## src/rtl/fir_output_requant.sv

```systemverilog
// fir_output_requant: requantizes full-precision FIR results to the output
// sample width (round + saturate) and buffers them in a small FIFO.
// A valid/ready handshake feeds the downstream side. The FIR cannot be
// stalled, so samples that arrive while the FIFO is full are dropped and counted.
//
// Optional build macro FIR_REQUANT_CONV_ROUND_EN selects convergent rounding
// (round half to even). When it is not defined, rounding is round half toward +inf.
//
// Ports:
//   clk, reset_n       clock, asynchronous active-low reset
//   in_valid, in_data  FIR result stream; one sample per cycle, no backpressure
//   out_valid          FIFO head is valid
//   out_ready          downstream takes the head this cycle
//   out_data           requantized sample at the FIFO head
//   fifo_level         current FIFO occupancy
//   sat_count          saturated samples (sticks at all-ones)
//   drop_count         samples dropped on full FIFO (sticks at all-ones)
module fir_output_requant #(
  parameter int unsigned DATA_IN_WIDTH  = 64,
  parameter int unsigned DATA_OUT_WIDTH = 16,
  parameter int unsigned SHIFT          = 31,
  parameter int unsigned FIFO_DEPTH     = 8,
  parameter int unsigned CNT_WIDTH      = 16
) (
  input  logic                                  clk,
  input  logic                                  reset_n,
  input  logic                                  in_valid,
  input  logic [DATA_IN_WIDTH-1:0]              in_data,
  output logic                                  out_valid,
  input  logic                                  out_ready,
  output logic [DATA_OUT_WIDTH-1:0]             out_data,
  output logic [$clog2(FIFO_DEPTH):0]           fifo_level,
  output logic [CNT_WIDTH-1:0]                  sat_count,
  output logic [CNT_WIDTH-1:0]                  drop_count
);

  localparam int unsigned AW = $clog2(FIFO_DEPTH);
  localparam int unsigned PW = AW + 1;
  localparam int unsigned SW = DATA_IN_WIDTH + 1;

  localparam logic signed [SW-1:0] MAX_S =
    {{(SW-DATA_OUT_WIDTH+1){1'b0}}, {(DATA_OUT_WIDTH-1){1'b1}}};
  localparam logic signed [SW-1:0] MIN_S =
    {{(SW-DATA_OUT_WIDTH+1){1'b1}}, {(DATA_OUT_WIDTH-1){1'b0}}};

  // Stage 1: sign-extend by one bit so adding the rounding constant cannot overflow
  logic signed [SW-1:0] in_ext;
  logic signed [SW-1:0] s1_next;
  logic signed [SW-1:0] s1_data;
  logic                 s1_v;

  assign in_ext = $signed({in_data[DATA_IN_WIDTH-1], in_data});

`ifdef FIR_REQUANT_CONV_ROUND_EN
  localparam logic [SHIFT-1:0] HALF_FRAC = SHIFT'(1) << (SHIFT - 1);

  logic signed [SW-1:0] trunc;
  logic [SHIFT-1:0]     frac;
  logic                 round_up;

  // Floor, then round up above one half, or at exactly one half when the floor is odd
  always_comb begin
    trunc    = in_ext >>> SHIFT;
    frac     = in_data[SHIFT-1:0];
    round_up = (frac > HALF_FRAC) || ((frac == HALF_FRAC) && trunc[0]);
    s1_next  = trunc + $signed({{(SW-1){1'b0}}, round_up});
  end
`else
  localparam logic signed [SW-1:0] HALF = SW'(1) << (SHIFT - 1);

  logic signed [SW-1:0] sum;

  // Add one half, then floor: rounds half toward +inf
  always_comb begin
    sum     = in_ext + HALF;
    s1_next = sum >>> SHIFT;
  end
`endif

  // Stage 2: clamp to the output range
  logic [DATA_OUT_WIDTH-1:0] s2_next;
  logic                      s2_sat_next;
  logic [DATA_OUT_WIDTH-1:0] s2_data;
  logic                      s2_v;
  logic                      s2_sat;

  always_comb begin
    s2_next     = s1_data[DATA_OUT_WIDTH-1:0];
    s2_sat_next = 1'b0;
    if (s1_data > MAX_S) begin
      s2_next     = MAX_S[DATA_OUT_WIDTH-1:0];
      s2_sat_next = 1'b1;
    end else if (s1_data < MIN_S) begin
      s2_next     = MIN_S[DATA_OUT_WIDTH-1:0];
      s2_sat_next = 1'b1;
    end
  end

  // Stage 3: FIFO with registered head, level and valid
  logic [DATA_OUT_WIDTH-1:0] mem [FIFO_DEPTH];
  logic [PW-1:0]             rd_ptr;
  logic [PW-1:0]             wr_ptr;
  logic [PW-1:0]             rd_ptr_nxt;
  logic [PW-1:0]             wr_ptr_nxt;
  logic                      full;
  logic                      rd;
  logic                      wr;
  logic                      drop;
  logic [DATA_OUT_WIDTH-1:0] head_nxt;

  always_comb begin
    full       = (rd_ptr[AW-1:0] == wr_ptr[AW-1:0]) && (rd_ptr[AW] != wr_ptr[AW]);
    rd         = out_valid && out_ready;
    // A read on a full FIFO frees the slot the same cycle's write uses
    wr         = s2_v && (!full || rd);
    drop       = s2_v && !wr;
    rd_ptr_nxt = rd_ptr + PW'(rd);
    wr_ptr_nxt = wr_ptr + PW'(wr);
    // The new head is the sample being written when the FIFO was empty after the read
    if (wr && (rd_ptr_nxt[AW-1:0] == wr_ptr[AW-1:0])) begin
      head_nxt = s2_data;
    end else begin
      head_nxt = mem[rd_ptr_nxt[AW-1:0]];
    end
  end

  // FIFO storage needs no reset; visibility is controlled by the pointers
  always_ff @(posedge clk) begin
    if (wr) begin
      mem[wr_ptr[AW-1:0]] <= s2_data;
    end
  end

  always_ff @(posedge clk or negedge reset_n) begin
    if (!reset_n) begin
      s1_v       <= 1'b0;
      s1_data    <= '0;
      s2_v       <= 1'b0;
      s2_data    <= '0;
      s2_sat     <= 1'b0;
      rd_ptr     <= '0;
      wr_ptr     <= '0;
      out_valid  <= 1'b0;
      out_data   <= '0;
      fifo_level <= '0;
      sat_count  <= '0;
      drop_count <= '0;
    end else begin
      s1_v       <= in_valid;
      s1_data    <= s1_next;
      s2_v       <= s1_v;
      s2_data    <= s2_next;
      s2_sat     <= s2_sat_next;
      rd_ptr     <= rd_ptr_nxt;
      wr_ptr     <= wr_ptr_nxt;
      out_valid  <= (wr_ptr_nxt != rd_ptr_nxt);
      fifo_level <= wr_ptr_nxt - rd_ptr_nxt;
      if (wr_ptr_nxt != rd_ptr_nxt) begin
        out_data <= head_nxt;
      end
      if (s2_v && s2_sat && (sat_count != '1)) begin
        sat_count <= sat_count + CNT_WIDTH'(1);
      end
      if (drop && (drop_count != '1)) begin
        drop_count <= drop_count + CNT_WIDTH'(1);
      end
    end
  end

endmodule
```

## config.mk

```make
export PLATFORM = ihp-sg13g2
export DESIGN_NAME = fir_output_requant
export DESIGN_NICKNAME = d
export VERILOG_FILES = /design/src/rtl/fir_output_requant.sv
export SDC_FILE = /design/constraint.sdc
export NUM_CORES = 1
export LEC_CHECK = 0
export ABC_AREA = 1
export ABC_CLOCK_PERIOD_IN_PS = 3110
export BUFFER_PORTS_ARGS = -buffer_cell sg13g2_buf_2
export CORE_ASPECT_RATIO = 0.9
export CORE_MARGIN = 22
export CORE_UTILIZATION = 50
export CTS_CLUSTER_SIZE = 4
export DETAILED_ROUTE_END_ITERATION = 10
export PLACE_DENSITY = 0.72
export SETUP_SLACK_MARGIN = 0.3
export SYNTH_ARGS = -nofsm -noshare
export SYNTH_HDL_FRONTEND = slang
export SYNTH_SLANG_ARGS = --single-unit
```

## constraint.sdc

```tcl
create_clock -name clk -period 3.11 [get_ports clk]
set_input_delay 0.622 -clock clk [delete_from_list [all_inputs] [get_ports clk]]
set_output_delay 0.622 -clock clk [all_outputs]
set_load 0.02 [all_outputs]
```

==> results of run 1 <==
==> how the worst max path moves through the flow <==
stage                      from          end  slack [ns]  cells past startpoint
floorplan           in_data[32]  s1_data[31]        0.75                     12
global placement    in_data[30]  s1_data[31]        0.29                     12
detailed placement  in_data[30]  s1_data[32]        0.18                     12
CTS                 in_data[30]  s1_data[32]        0.58                     12
global route        in_data[30]  s1_data[32]        0.38                     12
finish              in_data[30]  s1_data[31]        0.57                     12
==> sequential cells by signal (all words and copies together), names as in the netlist, 4 cells and up <==
| register | flops |
|---|---|
| mem | 128 |
| s1_data | 34 |
| drop_count | 16 |
| out_data | 16 |
| s2_data | 16 |
| sat_count | 16 |
| fifo_level | 4 |
| rd_ptr | 4 |
| wr_ptr | 4 |
==> final cells by class <==
class / instances / area, µm² / area share [%]
Timing Repair Buffer: 193 / 1580 / 6.19
Sequential cell: 242 / 11900 / 46.5
Clock buffer: 81 / 3650 / 14.3
Multi-Input combinational cell: 762 / 6940 / 27.2
Tie cell: 128 / 929 / 3.65
Inverter: 96 / 523 / 2.05
Clock inverter: 1 / 7.26 / 0.0285
==> stage by stage <==
step	hold slack, ns	area (µm²)	setup WS [ns]
final	0.190	25500	0.569
after global routing	0.203	25500	0.377
after CTS	0.191	25500	0.580
after detailed placement	0.186	21800	0.184
after global placement	0.185	21800	0.292
after floorplan	0.184	20700	0.753
==> cell families after synthesis <==
| group | synth area share (%) |
|---|---|
| multiplexers | 0.458 |
| buffers and inverters | 5.02 |
| AO/OA/AOI/OAI | 14.8 |
| XOR/XNOR | 4.47 |
| AND/OR/NAND/NOR | 15.4 |
| other | 0.0367 |
| flip-flops | 59.9 |
==> critical path, cell delays in order <==
cell and delay (ns):
buf_2 0.07, nand3_1 0.18, nor3_2 0.18, nand4_1 0.24
nor3_2 0.19, nand4_1 0.33, nor3_2 0.22, nand4_1 0.29
nor3_2 0.23, inv_1 0.08, nor2b_2 0.06, xor2_1 0.09
==> routing by layer <==
metal	up-vias	track usage, %	share of wire, %	wire (µm)
Metal5	-	0	0.10	36
Metal4	6	0.0961	2.3	832
Metal2	3831	19.7	54	19500
Metal3	164	13.1	43	15600
Metal1	4585	-	-	-
==> power by group through the flow <==
stage	Sequential [mW]	Combinational, mW	Clock, mW
3_5_place_dp	6.08	2.85	0
2_1_floorplan	6.06	1.89	0
6_report	6.06	2.89	5.01
3_3_place_gp	6.06	2.77	0
4_1_cts	6.07	2.89	5.04
5_1_grt	6.14	3.23	5.19
==> layout by cell type (no fill, tap or decap) <==
cell type and instances:
nand2_1 199, nand2_2 2, nor2b_2 1, nor3_1 5
nor2b_1 14, buf_2 94, a22oi_1 19, a21oi_1 75
xnor2_1 40, nor2_1 84, and3_1 1, inv_1 96
nand3_1 24, inv_2 1, xor2_1 21, nor3_2 4
o21ai_1 205, and2_1 1, a21o_1 14, nor4_1 6
buf_1 98, nor2_2 1, buf_16 80, tiehi 128
buf_8 1, dfrbpq_1 242, nand4_1 14, nand2b_1 27
buf_4 1, mux2_1 5
==> flow_metrics.env, run 1 <==
export IMPL_drc_errors=0
export IMPL_leakagePower_nw=1040
export IMPL_h_tree_depth=4
export IMPL_synth_area_per_cell_um2=17.0
export IMPL_clk_path_buf_depth=3
export IMPL_synth_area_um2=19800
export IMPL_synthMostInstantiatedCell="dfrbpq_1"
export IMPL_grt_pass1_wl_mm=56.8
export IMPL_ys_types=26
export IMPL_crit_path_end_kind="flip-flop"
export IMPL_first_pass_iters=4
export IMPL_clock_latency_ns=0.38
export IMPL_layoutNonFillerInstCount=1503
export IMPL_grt_max_degree=17
export IMPL_min_path_cells=0
export IMPL_drive_gt1_share_pct=12.3
export IMPL_postCtsSetupRepairBufs=0
export IMPL_timing_rr_end="sat_count[4]"
export IMPL_reg2reg_depth=17
export IMPL_ioPinCount=121
export IMPL_hold_end="s2_v"
export IMPL_drt_wirelength_per_cell_um=23.9
export IMPL_violations="max-fanout violations"
export IMPL_dp_cells=1421
export IMPL_ys_seq_elements=242
export IMPL_fin_tns_setup_ns=0
export IMPL_grt_util_all_layers_pct=8.03
export IMPL_timing_fmax_ghz=0.394
export IMPL_die_area_um2=59100
export IMPL_fillers=1812
export IMPL_hold_viol=0
export IMPL_setup_viol=0
export IMPL_comb_power_share_pct=20.7
export IMPL_tap_cells=0
export IMPL_cts_buffers=78
export IMPL_clk_pin_slew_ns=0.02
export IMPL_cts_resized=0
export IMPL_routed_via_density=5.71
export IMPL_reg2reg_from="sat_count[0]"
export IMPL_switching_share_pct=24.5
export IMPL_cts_hold_buf=0
export IMPL_die_w_um=254
export IMPL_rsz0062_at_grt="no"
export IMPL_overflow=0
export IMPL_gp_congestion=0.522
export IMPL_fp_dieH_um=233
export IMPL_port_buffers=90
export IMPL_p_clk_share_pct=35.9
export IMPL_clock_sinks=242
export IMPL_skew_ns=0.00498
export IMPL_cts_root_buf="buf_8"
export IMPL_critPathRequiredTime_ns=3.37
export IMPL_drv_slew=0
export IMPL_path_max_fanout=5
export IMPL_grt_pass1_vias=8847
export IMPL_drt_iter0_markers=446
export IMPL_p_int_mw=10.6
export IMPL_criticalPathCategory="in2reg"
export IMPL_synth_top_area_cell="dfrbpq_1"
export IMPL_seqPwrFrac_pct=43.4
export IMPL_outcome="complete, but fails checks"
export IMPL_dp_hpwl_mm=26.4
export IMPL_synthTopCellsByCount="dfrbpq_1 (242), o21ai_1 (205), nand2_1 (199), inv_1 (96), nor2_1 (84)"
export IMPL_p_per_area_nw_per_um2=548
export IMPL_tightest_slew_ns=0.321
export IMPL_antenna_left=0
export IMPL_ys_warn_count=1
export IMPL_synth_top_cell_area_share_pct=59.9
export IMPL_p_sw_mw=3.42
export IMPL_num_rows=49
export IMPL_diodes=0
export IMPL_hold_class="reg2reg"
export IMPL_seq_area_frac_synth_pct=59.9
export IMPL_period_share_pct=81.7
export IMPL_syn_instance_count=1165
export IMPL_area_delta_synth_final_pct=28.7
export IMPL_regToRegSetupSlack_ns=0.81
export IMPL_vias=8586
export IMPL_final_core_util_pct=65.7
export IMPL_drv_fanout=1
export IMPL_cts_tree="done"
export IMPL_wl_mm=36.0
export IMPL_start_kind="primary input"
export IMPL_post_route_min_period_ns=2.54
export IMPL_synth_ff_type="dfrbpq_1"
export IMPL_coreArea_um2=38800
export IMPL_power_total_mw=14.0
export IMPL_fin_nets=1569
export IMPL_antenna_found_initial=0
export IMPL_maxCapViolations=0
export IMPL_yosys_top_cells_area="dfrbpq_1 (60%), o21ai_1 (9.4%), nand2_1 (7.3%)"
export IMPL_holdCritStartpoint="s1_v"
export IMPL_cp_arrival_ns=2.80
export IMPL_peakVddDrop_uv=18200
export IMPL_start_util_pct=51.1
export IMPL_relSlewSlack_pct=87.2
Note: power is estimated with default switching activity, not from simulation.
==> run 2, diff against run 1 <==
Settings changed: ABC_CLOCK_PERIOD_IN_PS 3110 to 2400.
Clock period 3.11 ns to 2.4 ns, I/O delays scaled along.
==> flow_metrics.env, run 2 (synthesized netlist as in run 1, its figures left out) <==
export IMPL_relSlewSlack_pct=85.7
export IMPL_rsz0062_at_grt="yes"
export IMPL_die_w_um=254
export IMPL_grt_util_all_layers_pct=8.16
export IMPL_leakagePower_nw=1020
export IMPL_comb_power_share_pct=21.2
export IMPL_h_tree_depth=4
export IMPL_clock_latency_ns=0.38
export IMPL_timing_hold_ws_ns=0.191
export IMPL_routed_wl_metal3_mm=15.6
export IMPL_cts_tree="done"
export IMPL_fin_nets=1598
export IMPL_critPathRequiredTime_ns=2.66
export IMPL_reg2reg_depth=15
export IMPL_layout_common_cells="dfrbpq_1 (242), o21ai_1 (205), nand2_1 (196)"
export IMPL_drv_slew=0
export IMPL_postLayoutCellArea_um2=25800
export IMPL_p_sw_mw=4.45
export IMPL_gp_congestion=0.525
export IMPL_grt_max_degree=17
export IMPL_crit_path_end_kind="flip-flop"
export IMPL_final_core_util_pct=66.7
export IMPL_cts_hold_buf=0
export IMPL_hold_end="s2_v"
export IMPL_antenna_left=0
export IMPL_outcome="complete, but fails checks"
export IMPL_coreArea_um2=38800
export IMPL_grt_pass1_vias=8820
export IMPL_clk_path_buf_depth=3
export IMPL_metal2Wirelength_mm=20.1
export IMPL_clock_sinks=242
export IMPL_min_path_cells=0
export IMPL_wl_mm=36.6
export IMPL_hold_viol=0
export IMPL_port_buffers=90
export IMPL_start_util_pct=51.1
export IMPL_grt_pass1_wl_mm=57.6
export IMPL_first_pass_iters=5
export IMPL_seqCellArea_um2=11900
export IMPL_p_int_mw=13.8
export IMPL_highest_layer="Metal5"
export IMPL_violations="max-fanout violations"
export IMPL_holdCritStartpoint="s1_v"
export IMPL_timing_fmax_ghz=0.503
export IMPL_drt_wirelength_per_cell_um=23.9
export IMPL_fillers=1775
export IMPL_antenna_found_initial=0
export IMPL_ioPinCount=121
export IMPL_routed_via_density=5.66
export IMPL_drc_errors=0
export IMPL_path_max_fanout=5
export IMPL_die_area_um2=59100
export IMPL_peakVddDrop_uv=17200
export IMPL_final_common_cell="dfrbpq_1"
export IMPL_clk_pin_slew_ns=0.02
export IMPL_seqPwrFrac_pct=43.1
export IMPL_hold_class="reg2reg"
export IMPL_dr_wl_metal4_um=820
export IMPL_reg2reg_from="out_valid"
export IMPL_switching_share_pct=24.4
export IMPL_criticalPathCategory="in2reg"
export IMPL_timing_rr_end="out_data[13]"
export IMPL_multi_input_area_um2=6990
export IMPL_start_kind="primary input"
export IMPL_cp_arrival_ns=2.25
export IMPL_overflow=0
export IMPL_tightest_slew_ns=0.358
export IMPL_p_per_area_nw_per_um2=705
export IMPL_vias=8678
export IMPL_diodes=0
export IMPL_tap_cells=0
export IMPL_fp_dieH_um=233
export IMPL_setup_viol=0
export IMPL_skew_ns=0.00447
export IMPL_num_rows=49
export IMPL_regToRegSetupSlack_ns=0.48
export IMPL_placed_area_um2=22000
export IMPL_drv_fanout=1
export IMPL_post_route_min_period_ns=1.99
export IMPL_drt_iter0_markers=397
export IMPL_fin_tns_setup_ns=0
export IMPL_area_delta_synth_final_pct=30.5
export IMPL_maxCapViolations=0
export IMPL_drive_gt1_share_pct=14.0
export IMPL_cts_buffers=78
export IMPL_largest_reg_flops=128
export IMPL_cts_root_buf="buf_8"
export IMPL_dp_hpwl_mm=26.6
export IMPL_p_clk_share_pct=35.7
export IMPL_period_share_pct=82.9
[run 2: metrics by stage]
step	instances	setup slack, ns	power (mW)
after floorplan	1292	0.185	10.3
after global placement	1436	0.0890	11.5
after detailed placement	1436	0.0464	11.6
after CTS	1518	0.329	18.2
after global routing	1532	0.242	19.0
final	1532	0.412	18.2
[run 2: layer usage]
layer	global-route usage (%)	up-vias
Metal4	0.0443	6
Metal1	-	4648
Metal3	13.0	158
Metal2	20.4	3866
Metal5	0	-
[run 2: power by group through the flow]
stage / combinational [mW] / sequential, mW / clock, mW
floorplan: 2.45 / 7.86 / 0
global placement: 3.68 / 7.85 / 0
detailed placement: 3.76 / 7.88 / 0
CTS: 3.84 / 7.86 / 6.54
global route: 4.32 / 7.97 / 6.72
finish: 3.87 / 7.86 / 6.50
[run 2: how the worst max path moves through the flow]
stage / startpoint / endpoint / cells past startpoint
2_1_floorplan: in_data[32] / s1_data[31] / 12
3_3_place_gp: in_data[30] / s1_data[31] / 12
3_5_place_dp: in_data[30] / s1_data[32] / 12
4_1_cts: sat_count[0] / sat_count[4] / 17
5_1_grt: sat_count[0] / sat_count[4] / 17
6_report: in_data[30] / s1_data[32] / 13
[run 2: repair_timing]
action                     CTS  global route
resized for setup            1             8
cloned                       0             0
setup endpoints to repair    3            34
pin swaps                    0             8
setup buffers                0            14
[run 2: layout make-up]
type | instances | share of cell area, %
sequential | 242 | 45.9
inverter | 96 | 2.02
multi-input combinational | 762 | 27.0
clock buffer | 81 | 14.1
clock inverter | 1 | 0.0281
timing repair buffer | 222 | 7.30
tie | 128 | 3.59
[run 2: critical path, cell delays in order]
cell and delay, ns:
buf_2 0.07, nand3_1 0.12, nor3_2 0.10, nand4_1 0.21
nor3_2 0.19, nand4_1 0.23, nor3_2 0.18, nand4_1 0.16
buf_2 0.12, nor3_2 0.17, nand3_1 0.13, nand2_2 0.05
nand2_1 0.05
==> run 3, diff against run 2 <==
Settings changed: ABC_CLOCK_PERIOD_IN_PS 2400 to 1700, PLACE_DENSITY 0.72 to 0.75.
Clock period 2.4 ns to 1.7 ns, I/O delays scaled along.
==> flow_metrics.env, run 3 (synthesized netlist as in run 1, its figures left out) <==
export IMPL_vias=11700
export IMPL_ioPinCount=121
export IMPL_die_area_um2=59100
export IMPL_clock_sinks=242
export IMPL_crit_cells=21
export IMPL_timing_fmax_ghz=0.478
export IMPL_fp_dieH_um=233
export IMPL_criticalPathCategory="reg2reg"
export IMPL_tap_cells=0
export IMPL_violations="max-fanout violations, negative setup slack"
export IMPL_hold_viol=0
export IMPL_routed_via_density=6.55
export IMPL_antenna_found_initial=0
export IMPL_cts_hold_buf=0
export IMPL_num_rows=49
export IMPL_first_pass_iters=5
export IMPL_cp_common_cell="buf_1"
export IMPL_critPathTopFamily="buffers and inverters"
export IMPL_period_share_pct=123
export IMPL_die_w_um=254
export IMPL_rsz0062_at_grt="yes"
export IMPL_crit_path_end_kind="flip-flop"
export IMPL_area_delta_synth_final_pct=55.0
export IMPL_largest_reg_flops=128
export IMPL_crit_buf_inv=15
export IMPL_grt_util_all_layers_pct=10.7
export IMPL_drv_fanout=1
export IMPL_h_tree_depth=4
export IMPL_critPathRequiredTime_ns=1.97
export IMPL_path_cells="nand2_2 -> nor4_2 -> nand2_2 -> nor2b_2 -> buf_1 -> buf_1 -> buf_1 -> buf_1 -> buf_1 -> buf_1 -> buf_2 -> buf_2 -> buf_2 -> buf_2 -> buf_1 -> buf_1 -> buf_1 -> buf_1 -> buf_1 -> nand2_2 -> xnor2_1"
export IMPL_multi_input_area_um2=7610
export IMPL_cts_root_buf="buf_8"
export IMPL_finalWorstSetupSlack_ns=-0.392
export IMPL_reg2reg_depth=21
export IMPL_grt_pass1_wl_mm=73.7
export IMPL_clk_path_buf_depth=3
export IMPL_hold_class="in2reg"
export IMPL_p_per_area_nw_per_um2=970
export IMPL_tightest_slew_ns=0.300
export IMPL_cp_arrival_ns=2.36
export IMPL_grt_pass1_vias=10300
export IMPL_cts_buffers=78
export IMPL_final_common_cell="dfrbpq_1"
export IMPL_maxCapViolations=0
export IMPL_setup_viol=44
export IMPL_clock_latency_ns=0.40
export IMPL_drive_gt1_share_pct=30.4
export IMPL_drt_iter0_markers=1026
export IMPL_peakVddDrop_uv=14200
export IMPL_fin_nets=1845
export IMPL_wl_mm=62.3
export IMPL_drt_wirelength_per_cell_um=34.9
export IMPL_fillers=1205
export IMPL_slowest_stage="dfrbpq_2"
export IMPL_pre_cts_slack_ns=-0.234
export IMPL_dp_hpwl_mm=28.4
export IMPL_coreArea_um2=38800
export IMPL_start_kind="flip-flop"
export IMPL_cts_tree="done"
export IMPL_outcome="complete, but fails checks"
export IMPL_port_buffers=90
export IMPL_start_util_pct=51.1
export IMPL_layout_common_cells="dfrbpq_1 (230), buf_1 (212), o21ai_1 (205)"
export IMPL_power_total_mw=29.8
export IMPL_drc_errors=0
export IMPL_post_route_min_period_ns=2.09
export IMPL_relSlewSlack_pct=88.0
export IMPL_antenna_left=0
export IMPL_diodes=0
export IMPL_clk_pin_slew_ns=0.02
export IMPL_gp_congestion=0.535
export IMPL_path_max_fanout=2
export IMPL_min_path_cells=1
export IMPL_leakagePower_nw=877
export IMPL_seqCellArea_um2=11900
export IMPL_drv_slew=0
export IMPL_regToRegSetupSlack_ns=-0.39
export IMPL_skew_ns=0.0162
export IMPL_overflow=0
export IMPL_slowest_delay_ns=0.19
export IMPL_grt_max_degree=17
[run 3: metrics by stage]
stage	setup TNS, ns	cells	cell area [µm²]	hold slack (ns)	utilization, %
after floorplan	-2.96	1292	21000	0.184	-
after global placement	-1.53	1505	23000	0.186	59.4
after detailed placement	-2.86	1505	23000	0.189	59.4
after CTS	0	1713	28200	0.0241	72.8
after global routing	-10.26	1784	30700	0.0105	79.2
final	-4.93	1784	30700	0.0441	79.2
[run 3: worst paths after layout]
path / startpoint / to
min in group asynchronous: reset_n / s1_data[1]
worst max register to register: sat_count[0] / sat_count[7]
worst max-delay path: sat_count[0] / sat_count[7]
worst min register to register: s1_v / s2_v
max in group asynchronous: reset_n / rd_ptr[0]
worst min-delay path: in_valid / s1_v
[run 3: routing by layer]
layer / GRT usage (%) / vias up / wire length [µm]
Metal3: 14.9 / 896 / 21900
Metal4: 1.46 / 15 / 8330
Metal1: - / 5163 / -
Metal2: 28.4 / 5610 / 32000
Metal5: 0 / - / 67
[run 3: layout make-up]
type	instances	area share (%)
inverter	96	1.87
timing repair buffer	469	19.6
clock buffer	86	12.0
sequential	242	38.7
multi-input combinational	762	24.8
tie	128	3.03
clock inverter	1	0.0237
[run 3: report_power, final]
part / internal, mW / switching (mW)
Combinational: 4.09 / 4.82
Clock: 6.89 / 2.62
Sequential: 10.4 / 0.910
[run 3: what timing repair did]
| action | 4_1_cts | 5_1_grt |
|---|---|---|
| pin swaps | 42 | 54 |
| endpoints found under the setup margin | 102 | 194 |
| setup buffers | 121 | 71 |
| resized for setup | 99 | 286 |
